**config.mk**
```make
export PLATFORM = asap7
export DESIGN_NAME = uart_tx_engine_flat
export DESIGN_NICKNAME = d
export VERILOG_FILES = /design/src/rtl/uart_pkg.sv /design/src/rtl/uart_tx_engine_if.sv /design/src/rtl/uart_tx_fifo.sv /design/src/rtl/uart_tx_engine.sv /design/src/flat_wrapper.sv
export SDC_FILE = /design/constraint.sdc
export NUM_CORES = 1
export LEC_CHECK = 0
export ABC_AREA = 0
export BUFFER_PORTS_ARGS = -buffer_cell BUFx2_ASAP7_75t_R
export CORE_UTILIZATION = 40
export CORNER = TC
export CTS_CLUSTER_DIAMETER = 5
export DETAILED_ROUTE_END_ITERATION = 7
export PLACE_DENSITY_LB_ADDON = 0.1
export SLEW_MARGIN = 30
export SYNTH_ARGS = -nofsm -noshare
export SYNTH_HDL_FRONTEND = slang
export SYNTH_SLANG_ARGS = --single-unit
export TNS_END_PERCENT = 10
```
**constraint.sdc**
```tcl
# times in ps, capacitances in fF
create_clock -name Clk -period 810 [get_ports Clk]
set_clock_uncertainty 5 [all_clocks]
set_input_delay 162 -clock Clk [delete_from_list [all_inputs] [get_ports Clk]]
set_output_delay 162 -clock Clk [all_outputs]
set_load 1 [all_outputs]
```
**src/rtl/uart_pkg.sv**
```systemverilog
`default_nettype none
// +--------------------------------------------------------------------+
// | Package     : uart_pkg                                             |
// | Description : Shared widths, defaults and the transmit FSM state   |
// |               encoding for the UART transmit engine.               |
// | Revision    : 1.0 - initial release                                |
// +--------------------------------------------------------------------+
package uart_pkg;

   localparam int BITWIDTH          = 8;
   localparam int CLKS_PER_BIT_DFLT = 868;
   localparam int DEPTH_DFLT        = 4;
   // Occupancy is reported as 0..DEPTH, which needs one bit more than a pointer.
   localparam int COUNT_W           = 3;

   typedef enum logic [2:0] {
      IDLE   = 3'd0,
      START  = 3'd1,
      DATA   = 3'd2,
      PARITY = 3'd3,
      STOP   = 3'd4
   } tx_state_t;

endpackage : uart_pkg
`default_nettype wire

```
**src/rtl/uart_tx_engine_if.sv**
```systemverilog
`default_nettype none
// +--------------------------------------------------------------------+
// | Interface   : uart_tx_engine_if                                    |
// | Description : Host-side write and status bundle of the UART        |
// |               transmit engine.                                     |
// | Revision    : 1.0 - initial release                                |
// +--------------------------------------------------------------------+
interface uart_tx_engine_if;
   import uart_pkg::*;

   logic [BITWIDTH-1:0] dataIn;
   logic                WR;
   logic                FULL;
   logic                EMPTY;
   logic [COUNT_W-1:0]  COUNT;
   logic                OVR;
   logic                BUSY;
   logic                TXDONE;

   // Host side: writes bytes, observes status.
   modport master (
      output dataIn, WR,
      input  FULL, EMPTY, COUNT, OVR, BUSY, TXDONE
   );

   // Engine side.
   modport slave (
      input  dataIn, WR,
      output FULL, EMPTY, COUNT, OVR, BUSY, TXDONE
   );

endinterface : uart_tx_engine_if
`default_nettype wire

```
**src/rtl/uart_tx_fifo.sv**
```systemverilog
`default_nettype none
// +--------------------------------------------------------------------+
// | Module      : uart_tx_fifo                                         |
// | Description : Small byte FIFO with registered occupancy flags and  |
// |               a sticky overrun flag for writes while full.         |
// | Revision    : 1.0 - initial release                                |
// +--------------------------------------------------------------------+
module uart_tx_fifo
   import uart_pkg::*;
#(
   parameter int DEPTH = DEPTH_DFLT
)(
   input  logic                Clk,
   input  logic                Rst,
   input  logic                push,
   input  logic                pop,
   input  logic [BITWIDTH-1:0] din,
   output logic [BITWIDTH-1:0] dout,
   output logic                full,
   output logic                empty,
   output logic [COUNT_W-1:0]  count,
   output logic                ovr
);

   localparam int AW = (DEPTH > 1) ? $clog2(DEPTH) : 1;

   logic [BITWIDTH-1:0] r_mem [DEPTH];
   logic [AW-1:0]       r_wptr;
   logic [AW-1:0]       r_rptr;
   logic                w_wr;
   logic                w_rd;
   logic [COUNT_W-1:0]  w_count_nxt;

   // A write is only taken when there is room; a pop only when data exists.
   assign w_wr = push & ~full;
   assign w_rd = pop & ~empty;
   assign dout = r_mem[r_rptr];

   // Next occupancy: a simultaneous write and pop cancel out.
   always_comb begin
      w_count_nxt = count;
      case ({w_wr, w_rd})
         2'b10:   w_count_nxt = count + 1'b1;
         2'b01:   w_count_nxt = count - 1'b1;
         default: w_count_nxt = count;
      endcase
   end

   // Storage array; contents need no reset.
   always_ff @(posedge Clk) begin
      if (w_wr)
         r_mem[r_wptr] <= din;
   end

   // Pointers, occupancy flags and sticky overrun.
   always_ff @(posedge Clk) begin
      if (!Rst) begin
         r_wptr <= '0;
         r_rptr <= '0;
         count  <= '0;
         full   <= 1'b0;
         empty  <= 1'b1;
         ovr    <= 1'b0;
      end else begin
         if (w_wr)
            r_wptr <= r_wptr + 1'b1;
         if (w_rd)
            r_rptr <= r_rptr + 1'b1;
         count <= w_count_nxt;
         full  <= (w_count_nxt == COUNT_W'(DEPTH));
         empty <= (w_count_nxt == '0);
         // A write against a full FIFO is lost even if a pop frees a slot this cycle.
         if (push && full)
            ovr <= 1'b1;
      end
   end

endmodule : uart_tx_fifo
`default_nettype wire

```
**src/rtl/uart_tx_engine.sv**
```systemverilog
`default_nettype none
// +--------------------------------------------------------------------+
// | Module      : uart_tx_engine                                       |
// | Description : FIFO-buffered UART transmitter, 8N1 framing, LSB     |
// |               first. Define UART_TX_PARITY_EN to insert an even    |
// |               parity bit between data bit 7 and the stop bit.      |
// | Revision    : 1.0 - initial release                                |
// +--------------------------------------------------------------------+
module uart_tx_engine
   import uart_pkg::*;
#(
   parameter int CLKS_PER_BIT = CLKS_PER_BIT_DFLT,
   parameter int DEPTH        = DEPTH_DFLT
)(
   input  logic             Clk,
   input  logic             Rst,
   uart_tx_engine_if.slave  bus,
   output logic             TxD
);

   localparam int              BAUD_W    = $clog2(CLKS_PER_BIT);
   localparam logic [BAUD_W-1:0] BAUD_LAST = BAUD_W'(CLKS_PER_BIT - 1);
   localparam logic [2:0]      BIT_LAST  = 3'(BITWIDTH - 1);

   tx_state_t           r_state,  w_state_nxt;
   logic [BAUD_W-1:0]   r_baud,   w_baud_nxt;
   logic [2:0]          r_bitcnt, w_bitcnt_nxt;
   logic [BITWIDTH-1:0] r_shift,  w_shift_nxt;
   logic [BITWIDTH-1:0] w_dout;
   logic                w_pop;
   logic                w_bit_end;
`ifdef UART_TX_PARITY_EN
   logic                r_par,    w_par_nxt;
`endif

   uart_tx_fifo #(
      .DEPTH (DEPTH)
   ) u_fifo (
      .Clk   (Clk),
      .Rst   (Rst),
      .push  (bus.WR),
      .pop   (w_pop),
      .din   (bus.dataIn),
      .dout  (w_dout),
      .full  (bus.FULL),
      .empty (bus.EMPTY),
      .count (bus.COUNT),
      .ovr   (bus.OVR)
   );

   assign w_bit_end = (r_baud == BAUD_LAST);
   assign bus.BUSY  = (r_state != IDLE);

   // Frame sequencing: pops a byte, then walks start, data, (parity), stop.
   always_comb begin
      w_state_nxt  = r_state;
      w_baud_nxt   = w_bit_end ? '0 : r_baud + 1'b1;
      w_bitcnt_nxt = r_bitcnt;
      w_shift_nxt  = r_shift;
      w_pop        = 1'b0;
`ifdef UART_TX_PARITY_EN
      w_par_nxt    = r_par;
`endif
      case (r_state)
         IDLE: begin
            w_baud_nxt = '0;
            if (!bus.EMPTY) begin
               w_pop       = 1'b1;
               w_shift_nxt = w_dout;
`ifdef UART_TX_PARITY_EN
               w_par_nxt   = ^w_dout;
`endif
               w_state_nxt = START;
            end
         end
         START: begin
            if (w_bit_end) begin
               w_bitcnt_nxt = '0;
               w_state_nxt  = DATA;
            end
         end
         DATA: begin
            if (w_bit_end) begin
               w_shift_nxt = {1'b0, r_shift[BITWIDTH-1:1]};
               if (r_bitcnt == BIT_LAST) begin
`ifdef UART_TX_PARITY_EN
                  w_state_nxt = PARITY;
`else
                  w_state_nxt = STOP;
`endif
               end else begin
                  w_bitcnt_nxt = r_bitcnt + 1'b1;
               end
            end
         end
`ifdef UART_TX_PARITY_EN
         PARITY: begin
            if (w_bit_end)
               w_state_nxt = STOP;
         end
`endif
         STOP: begin
            if (w_bit_end) begin
               // Chain straight into the next start bit when more data waits.
               if (!bus.EMPTY) begin
                  w_pop       = 1'b1;
                  w_shift_nxt = w_dout;
`ifdef UART_TX_PARITY_EN
                  w_par_nxt   = ^w_dout;
`endif
                  w_state_nxt = START;
               end else begin
                  w_state_nxt = IDLE;
               end
            end
         end
         default: begin
            w_state_nxt = IDLE;
            w_baud_nxt  = '0;
         end
      endcase
   end

   // State, baud, bit counter and shift register; reset aborts any frame.
   always_ff @(posedge Clk) begin
      if (!Rst) begin
         r_state  <= IDLE;
         r_baud   <= '0;
         r_bitcnt <= '0;
         r_shift  <= '0;
`ifdef UART_TX_PARITY_EN
         r_par    <= 1'b0;
`endif
      end else begin
         r_state  <= w_state_nxt;
         r_baud   <= w_baud_nxt;
         r_bitcnt <= w_bitcnt_nxt;
         r_shift  <= w_shift_nxt;
`ifdef UART_TX_PARITY_EN
         r_par    <= w_par_nxt;
`endif
      end
   end

   // Line level and end-of-frame pulse decoded from the current state.
   always_comb begin
      TxD        = 1'b1;
      bus.TXDONE = 1'b0;
      case (r_state)
         START:  TxD = 1'b0;
         DATA:   TxD = r_shift[0];
`ifdef UART_TX_PARITY_EN
         PARITY: TxD = r_par;
`endif
         STOP:   bus.TXDONE = w_bit_end;
         default: TxD = 1'b1;
      endcase
   end

endmodule : uart_tx_engine
`default_nettype wire

```
**src/flat_wrapper.sv**
```systemverilog
// flat-port wrapper written by rule: the top's interface ports become plain ports
module uart_tx_engine_flat import uart_pkg::*;
#(
   parameter int CLKS_PER_BIT = CLKS_PER_BIT_DFLT,
   parameter int DEPTH        = DEPTH_DFLT
)
  (Clk, Rst, TxD, bus_dataIn, bus_WR, bus_FULL, bus_EMPTY, bus_COUNT, bus_OVR, bus_BUSY, bus_TXDONE);
  uart_tx_engine_if bus_i ();
  input  logic Clk;
  input  logic Rst;
  output logic TxD;
  input wire logic [$bits(bus_i.dataIn)-1:0] bus_dataIn;
  input wire logic [$bits(bus_i.WR)-1:0] bus_WR;
  output wire logic [$bits(bus_i.FULL)-1:0] bus_FULL;
  output wire logic [$bits(bus_i.EMPTY)-1:0] bus_EMPTY;
  output wire logic [$bits(bus_i.COUNT)-1:0] bus_COUNT;
  output wire logic [$bits(bus_i.OVR)-1:0] bus_OVR;
  output wire logic [$bits(bus_i.BUSY)-1:0] bus_BUSY;
  output wire logic [$bits(bus_i.TXDONE)-1:0] bus_TXDONE;
  assign bus_i.dataIn = bus_dataIn;
  assign bus_i.WR = bus_WR;
  assign bus_FULL = bus_i.FULL;
  assign bus_EMPTY = bus_i.EMPTY;
  assign bus_COUNT = bus_i.COUNT;
  assign bus_OVR = bus_i.OVR;
  assign bus_BUSY = bus_i.BUSY;
  assign bus_TXDONE = bus_i.TXDONE;
  uart_tx_engine #(.CLKS_PER_BIT(CLKS_PER_BIT), .DEPTH(DEPTH)) u_core (.Clk(Clk), .Rst(Rst), .bus(bus_i), .TxD(TxD));
endmodule
```
==> key figures, run 1 <==
Status
  – Status: completed

Synth
  – Mapped Area: 46.7 sq um
  – FFs w/ async S/R, synth: 0%
  – Number of distinct standard cells referenced by the synthesized netlist: 27
  – Area leader, netlist: DFFHQNx1
  – Post-synth top area share: 42.5%
  – Synth Register Bits: just under 70
  – Leading post-synthesis cells by cell area: DFFHQNx1 43%, AO21x1 7.7%, NAND2x1 7.3%
  – Yosys warns: 1
  – Synthesized area per cell: roughly 0.13 sq um
  – Top FF cell, synth: DFFHQNx1
  – Gate Count Post-Synth: between 300 and 400
  – Seq/Total Area, Yosys: 42.5%
  – Synth Net Count: between 300 and 400

Drt
  – Final WL: 768 um
  – Routed WL per cell: about 1.7 um
  – Vias: between 2000 and 3000
  – Initial detailed-routing violation count: 79
  – Initial DRT Pass Iterations: 4
  – Drt drc: 0
  – Via density: between 6 and 7
  – Post-DRT Antenna Nets: 0

Timing
  – Final setup fails: 0
  – Slew @ Worst Pin: a little over 200 ps
  – Final setup TNS: 0 ps
  – Hold_ws: about 60 ps
  – Final hold vios: 0
  – Highest clock rate: 2170 MHz
  – Unrepaired setup endpoints after global routing: false
  – Final period util: between 50% and 60%
  – Final max-slew violation count: 0
  – Slew margin rel.: between 30% and 40%
  – Fin crit period: between 400 and 500 ps

Setup path
  – Crit path cell chain: INVx1 -> AND3x1 -> AOI21x1 -> BUFx2
  – Slowest cell on crit path: AND3x1
  – Largest delay share family, worst path: simple AND/OR/NAND/NOR gates
  – CP Launch Type: register
  – CP peak stage delay: about 79 ps
  – R2r setup slk: around 460 ps
  – WS Path Type: register to primary output
  – Critical Path RT: roughly 640 ps
  – Worst Path Max Fanout: 13
  – Critical Path Sink Type: primary output
  – Buf+Inv Stages, Crit Path: 2
  – Worst EP arrival: approximately 300 ps

Final layout
  – Area delta synth->final: 7.81%
  – Post-route cell area: a little over 50 sq um
  – Antenna Cells: 0
  – Final net count: 384
  – Layout cell share with drive strength beyond 1: 27.2%
  – Final Core Density: between 40 and 50%

Global route
  – Gr ovfl total: 0
  – Number of global-route vias before repair: 2761
  – Largest net degree at the start of global routing: 26
  – First-pass GRT wire length: about 1300 um
  – GRT Util Overall: roughly 6.0%

Die
  – Die area: 164 sq um
  – Chip height: between 10 and 15 um
  – Initial core utilization: roughly two fifths
  – I/O pin cnt: 20
  – Placement Rows: 39
  – Core Footprint: 113 sq um
  – Die width: between 10 and 15 um

Power and ir drop
  – Switching Power: about 0.00013 W
  – Comb pwr share: 35.6%
  – Worst vdd ir: between 1500 and 2000 uV
  – Power Dens Cells: between 7000 and 8000 nW/um^2
  – Seq pwr share: a little under half
  – Cell Int Power: 0.000267 W
  – Clock network power share: 18.4%
  – Static leakage: just over 40 nW
  – Sw Ratio: between 30% and 40%

Placement
  – HPWL after DPL: around 500 um
  – Port buffer count: 19
  – Placer Congestion: 0.528
  – DP Area: 48.5 sq um

Clock network
  – CTS Buf Count: 9
  – Root buf cell: BUFx4
  – Clock buffer depth: 2
  – CTS tree: built
  – Hold buffer count at cts: 0
  – Clk sinks: 68
  – # Post-CTS Setup Buffers: 0
  – Clock latency on the worst-skew pair: around 63 ps
  – H-tree Lvls: 3
  – Worst-path clk slew: 23 ps
  – Resize count post-CTS: 0

Worst hold path
  – Worst min path class: register to register

Job
  – Max Cap Viol: 0
==> registers in the layout, indices dropped and copies added (netlist names), named ones only <==
signal,flops
u_core.u_fifo.count,3
u_core.r_bitcnt,3
u_core.u_fifo.r_mem,32
u_core.r_state,3
u_core.r_shift,8
u_core.u_fifo.ovr,1
u_core.u_fifo.r_wptr,2
u_core.u_fifo.r_rptr,2
u_core.u_fifo.empty,1
u_core.u_fifo.full,1
u_core.r_baud,10
==> cell type report <==
cell class	instances	area, sq um
clock buffers	14	1.59
clock inverters	2	0.175
fillers	576	62.9
inverters	33	1.44
multi-input cells	242	23.6
flip-flops and latches	68	19.8
well taps	78	2.27
repair buffers	19	1.39
==> stage by stage <==
| stage | power (W) | std cells | setup slack [ps] |
|---|---|---|---|
| 6_report | 0.000392 | 456 | 350 |
| 5_1_grt | 0.000408 | 456 | 334 |
| 4_1_cts | 0.000395 | 456 | 348 |
| 3_5_place_dp | 0.000325 | 440 | 420 |
| 3_3_place_gp | 0.000324 | 440 | 423 |
| 2_1_floorplan | 0.000315 | 365 | 454 |
==> per-layer routing <==
metal	vias to the layer above	share of wire [%]	wire (um)	global-route usage, %
M1	1253	-	-	-
M2	1644	46	355	14.3
M3	76	46	356	10.9
M4	23	4.8	37	2.77
M5	0	2.3	18	1.76
M6	0	0	0	0
M7	-	0	0	0
==> synthesized netlist by cell type, drive strengths merged, types with 5 or more instances <==
library cell and n:
OA211 27, INV 33, OA21 14, OAI21 5, OR3 13, BUF 22, AO21 41, DFFHQN 68
AND4 5, NAND2 39, AND2 18, AOI21 15, AND3 20, NOR2 27
==> cells by family after synthesis <==
kind of cell / count (synthesis) / synth area share (%)
compound gates: 105 / 23.4
xor+xnor: 5 / 1.72
buf+inv: 55 / 6.91
simple gates: 132 / 25.5
flops: 68 / 42.5
==> worst paths after layout <==
| check | start | depth (start not counted) | end |
|---|---|---|---|
| setup / recovery | u_core.r_state[1] | 4 | TxD |
| hold / removal | u_core.u_fifo.r_mem[3][5] | 2 | u_core.u_fifo.r_mem[3][5] |
| hold reg to reg | u_core.u_fifo.r_mem[3][5] | 2 | u_core.u_fifo.r_mem[3][5] |
| setup reg to reg | register | 5 | u_core.r_shift[0] |
==> power by group through the flow <==
stage | sequential, W | clock, W | combinational (W)
after floorplan | 0.000177 | 0 | 0.000138
after global placement | 0.000185 | 0 | 0.000139
after detailed placement | 0.000185 | 0 | 0.000140
after CTS | 0.000181 | 0.0000737 | 0.000140
after global routing | 0.000184 | 0.0000769 | 0.000148
final | 0.000181 | 0.0000720 | 0.000140
==> worst register-to-register path, stage delays in order, from the launching register on <==
cell	delay (ps)
DFFHQNx1	138
INVx1	77
AO21x1	37
OA211x2	34
AOI21x1	14
OA211x2	29
==> cells in the final DEF (no fill, tap or decap), types with 2 or more instances in the layout <==
master / count
NAND2x1: 39
AND5x1: 2
BUFx10: 2
AND3x1: 20
AO21x1: 41
DFFHQNx1: 68
XOR2x2: 4
AND2x2: 17
OR2x2: 3
AND4x1: 5
OA211x2: 27
AOI21x1: 15
INVx1: 33
BUFx4: 9
OR3x1: 12
OAI21x1: 5
BUFx2: 21
NOR2x1: 27
OR4x1: 4
OA21x2: 14
Note: power is estimated with default switching activity, not from simulation.
==> inputs of run 2 (changes only) <==
==> constraint.sdc (replaced) <==
# times in ps, capacitances in fF
create_clock -name Clk -period 410 [get_ports Clk]
set_clock_uncertainty 5 [all_clocks]
set_input_delay 82 -clock Clk [delete_from_list [all_inputs] [get_ports Clk]]
set_output_delay 82 -clock Clk [all_outputs]
set_load 1 [all_outputs]
==> key figures, run 2 (synthesis results as in run 1) <==
Status
  – Status: completed

Final layout
  – Largest register by flop count: u_core.u_fifo.r_mem
  – Area delta synth->final: 8.06%
  – Most frequent cells in the layout: 68 x DFFHQNx1, 41 x AO21x1, 39 x NAND2x1
  – Max FFs per register: 32 (unchanged)
  – Antenna Cells: 0 (unchanged)
  – Post-route cell area: 50.4 sq um (+0.23%)
  – Fillers: 588 (+2.1%)
  – Top Registers: u_core.u_fifo.r_mem: 32 flops, u_core.r_baud: 10 flops, u_core.r_shift: 8 flops
  – Register area: 19.8 sq um (unchanged)
  – Most common cell after layout, fill and taps aside: DFFHQNx1
  – Multi-input gate area: 23.6 sq um (unchanged)
  – Layout cell share with drive strength beyond 1: 27.4% (+0.19 points)
  – Final net count: 386 (+0.52%)

Timing
  – Highest clock rate: roughly 2700 MHz
  – Final period util: approximately 91%
  – Slew @ Worst Pin: 152 ps (-50.1 ps)
  – Final setup TNS: 0 ps (unchanged)
  – Final setup fails: 0 (unchanged)
  – Fin crit period: 374 ps
  – Slew margin rel.: 52.5% (+16 points)
  – Final max-slew violation count: 0 (unchanged)
  – Final hold vios: 0 (unchanged)
  – Unrepaired setup endpoints after global routing: false
  – PnR worst setup slack: 36.3 ps (-313 ps)

Setup path
  – CP Launch Type: register
  – Critical Path RT: 323 ps (-320 ps)
  – Critical Path Sink Type: primary output
  – Crit path cell chain: OR4x1 -> NOR2x1 -> AND2x2 -> AND4x1 -> BUFx2
  – Worst EP arrival: 287 ps (-7 ps)
  – WS Path Type: register to primary output
  – CP peak stage delay: 72 ps (-7 ps)
  – Slowest cell on crit path: DFFHQNx1
  – Worst Path Max Fanout: 6 (-7)

Drt
  – Drt drc: 0 (unchanged)
  – Vias: 3018 (+0.73%)
  – Final WL: 756 um (-1.6%)
  – Post-DRT Antenna Nets: 0 (unchanged)
  – Routed WL per cell: 1.65 um (-1.8%)
  – Via density: 6.60 (+0.51%)
  – Initial detailed-routing violation count: 36 (-54%)
  – Initial DRT Pass Iterations: 2 (-2)

Global route
  – Number of global-route vias before repair: 2811 (+1.8%)
  – GRT Util Overall: 5.97% (-0.057 points)
  – Gr ovfl total: 0 (unchanged)
  – Largest net degree at the start of global routing: 26 (unchanged)
  – First-pass GRT wire length: 1250 um (-1.8%)

Clock network
  – H-tree Lvls: 3 (unchanged)
  – # Post-CTS Setup Buffers: 0 (unchanged)
  – Clock latency on the worst-skew pair: 63 ps (about the same)
  – Clk sinks: 68 (unchanged)
  – CTS Buf Count: 9 (unchanged)
  – Clock buffer depth: 2 (unchanged)
  – Root buf cell: BUFx4
  – Resize count post-CTS: 0 (unchanged)
  – Hold buffer count at cts: 0 (unchanged)
  – CTS tree: built
  – Worst-path clk slew: 21 ps (-2 ps)

Placement
  – DP Area: 48.7 sq um (+0.36%)
  – HPWL after DPL: 517 um (+0.68%)
  – Place WS: 102 ps (-318 ps)
  – Placer Congestion: 0.511 (-3.2%)
  – Port buffer count: 19 (unchanged)

Power and ir drop
  – Power Dens Cells: 15300 nW/um^2 (+97%)
  – Worst vdd ir: 4100 uV (+110%)
  – Static leakage: 41.0 nW (+0.69%)

Die
  – Placement Rows: 39 (unchanged)
  – Initial core utilization: 41.2% (unchanged)
  – Chip height: 12.8 um (unchanged)
  – I/O pin cnt: 20 (unchanged)
  – Core Footprint: 113 sq um (unchanged)
  – Die width: 12.8 um (unchanged)
  – Die area: 164 sq um (unchanged)

Job
  – Max Cap Viol: 0 (unchanged)

Worst hold path
  – Worst min path class: primary input to register
[run 2: changes by cell type in the layout (fill, tap and decap cells not counted)]
cell	change
BUFx3	+2
BUFx4f	+1
INVx3	-1
INVx5	-1
[run 2: final timing paths]
kind	from	end	slack, ps	cells after the start
max	u_core.r_baud[0]	bus_TXDONE	36	5
min	bus_dataIn[0]	u_core.u_fifo.r_mem[2][0]	39	2
max reg2reg	u_core.r_state[2]	u_core.r_shift[7]	100	5
min reg2reg	u_core.u_fifo.r_mem[3][0]	u_core.u_fifo.r_mem[3][0]	61	2
[run 2: final cells by class]
| cell class | instances | area share [%] |
|---|---|---|
| Clock buffer | 15 | 3.38 |
| Inverter | 33 | 2.86 |
| Multi-Input combinational cell | 242 | 46.8 |
| Sequential cell | 68 | 39.3 |
| Tap cell | 78 | 4.51 |
| Timing Repair Buffer | 21 | 3.09 |
[run 2: layer usage]
metal,vias to the layer above,track usage [%],wire [um]
M1,1256,-,-
M2,1630,14.4,355
M3,104,10.3,335
M4,28,2.02,38
M5,0,2.81,26
M6,0,0,0
M7,-,0,0
[run 2: critical path, delay by kind of cell (launching register included)]
| kind | cells | cell delay, ps |
|---|---|---|
| AND/OR/NAND/NOR | 4 | 131 |
| flip-flops | 1 | 72 |
| buffers and inverters | 1 | 21 |
[run 2: report_power, final]
part	total [W]	switching (W)	internal (W)
clock	0.000140	0.0000668	0.0000733
combinational	0.000281	0.000124	0.000157
sequential	0.000353	0.0000526	0.000301
[run 2: metrics by stage]
stage | hold slack (ps) | utilization, % | total power, W | std cells
floorplan | 59.2 | - | 0.000622 | 365
detailed placement | 60.3 | 43.0 | 0.000643 | 442
CTS | 36.8 | 44.6 | 0.000778 | 457
global route | 35.1 | 44.6 | 0.000805 | 457
global placement | 60.7 | 43.0 | 0.000642 | 442
finish | 39.5 | 44.6 | 0.000774 | 457
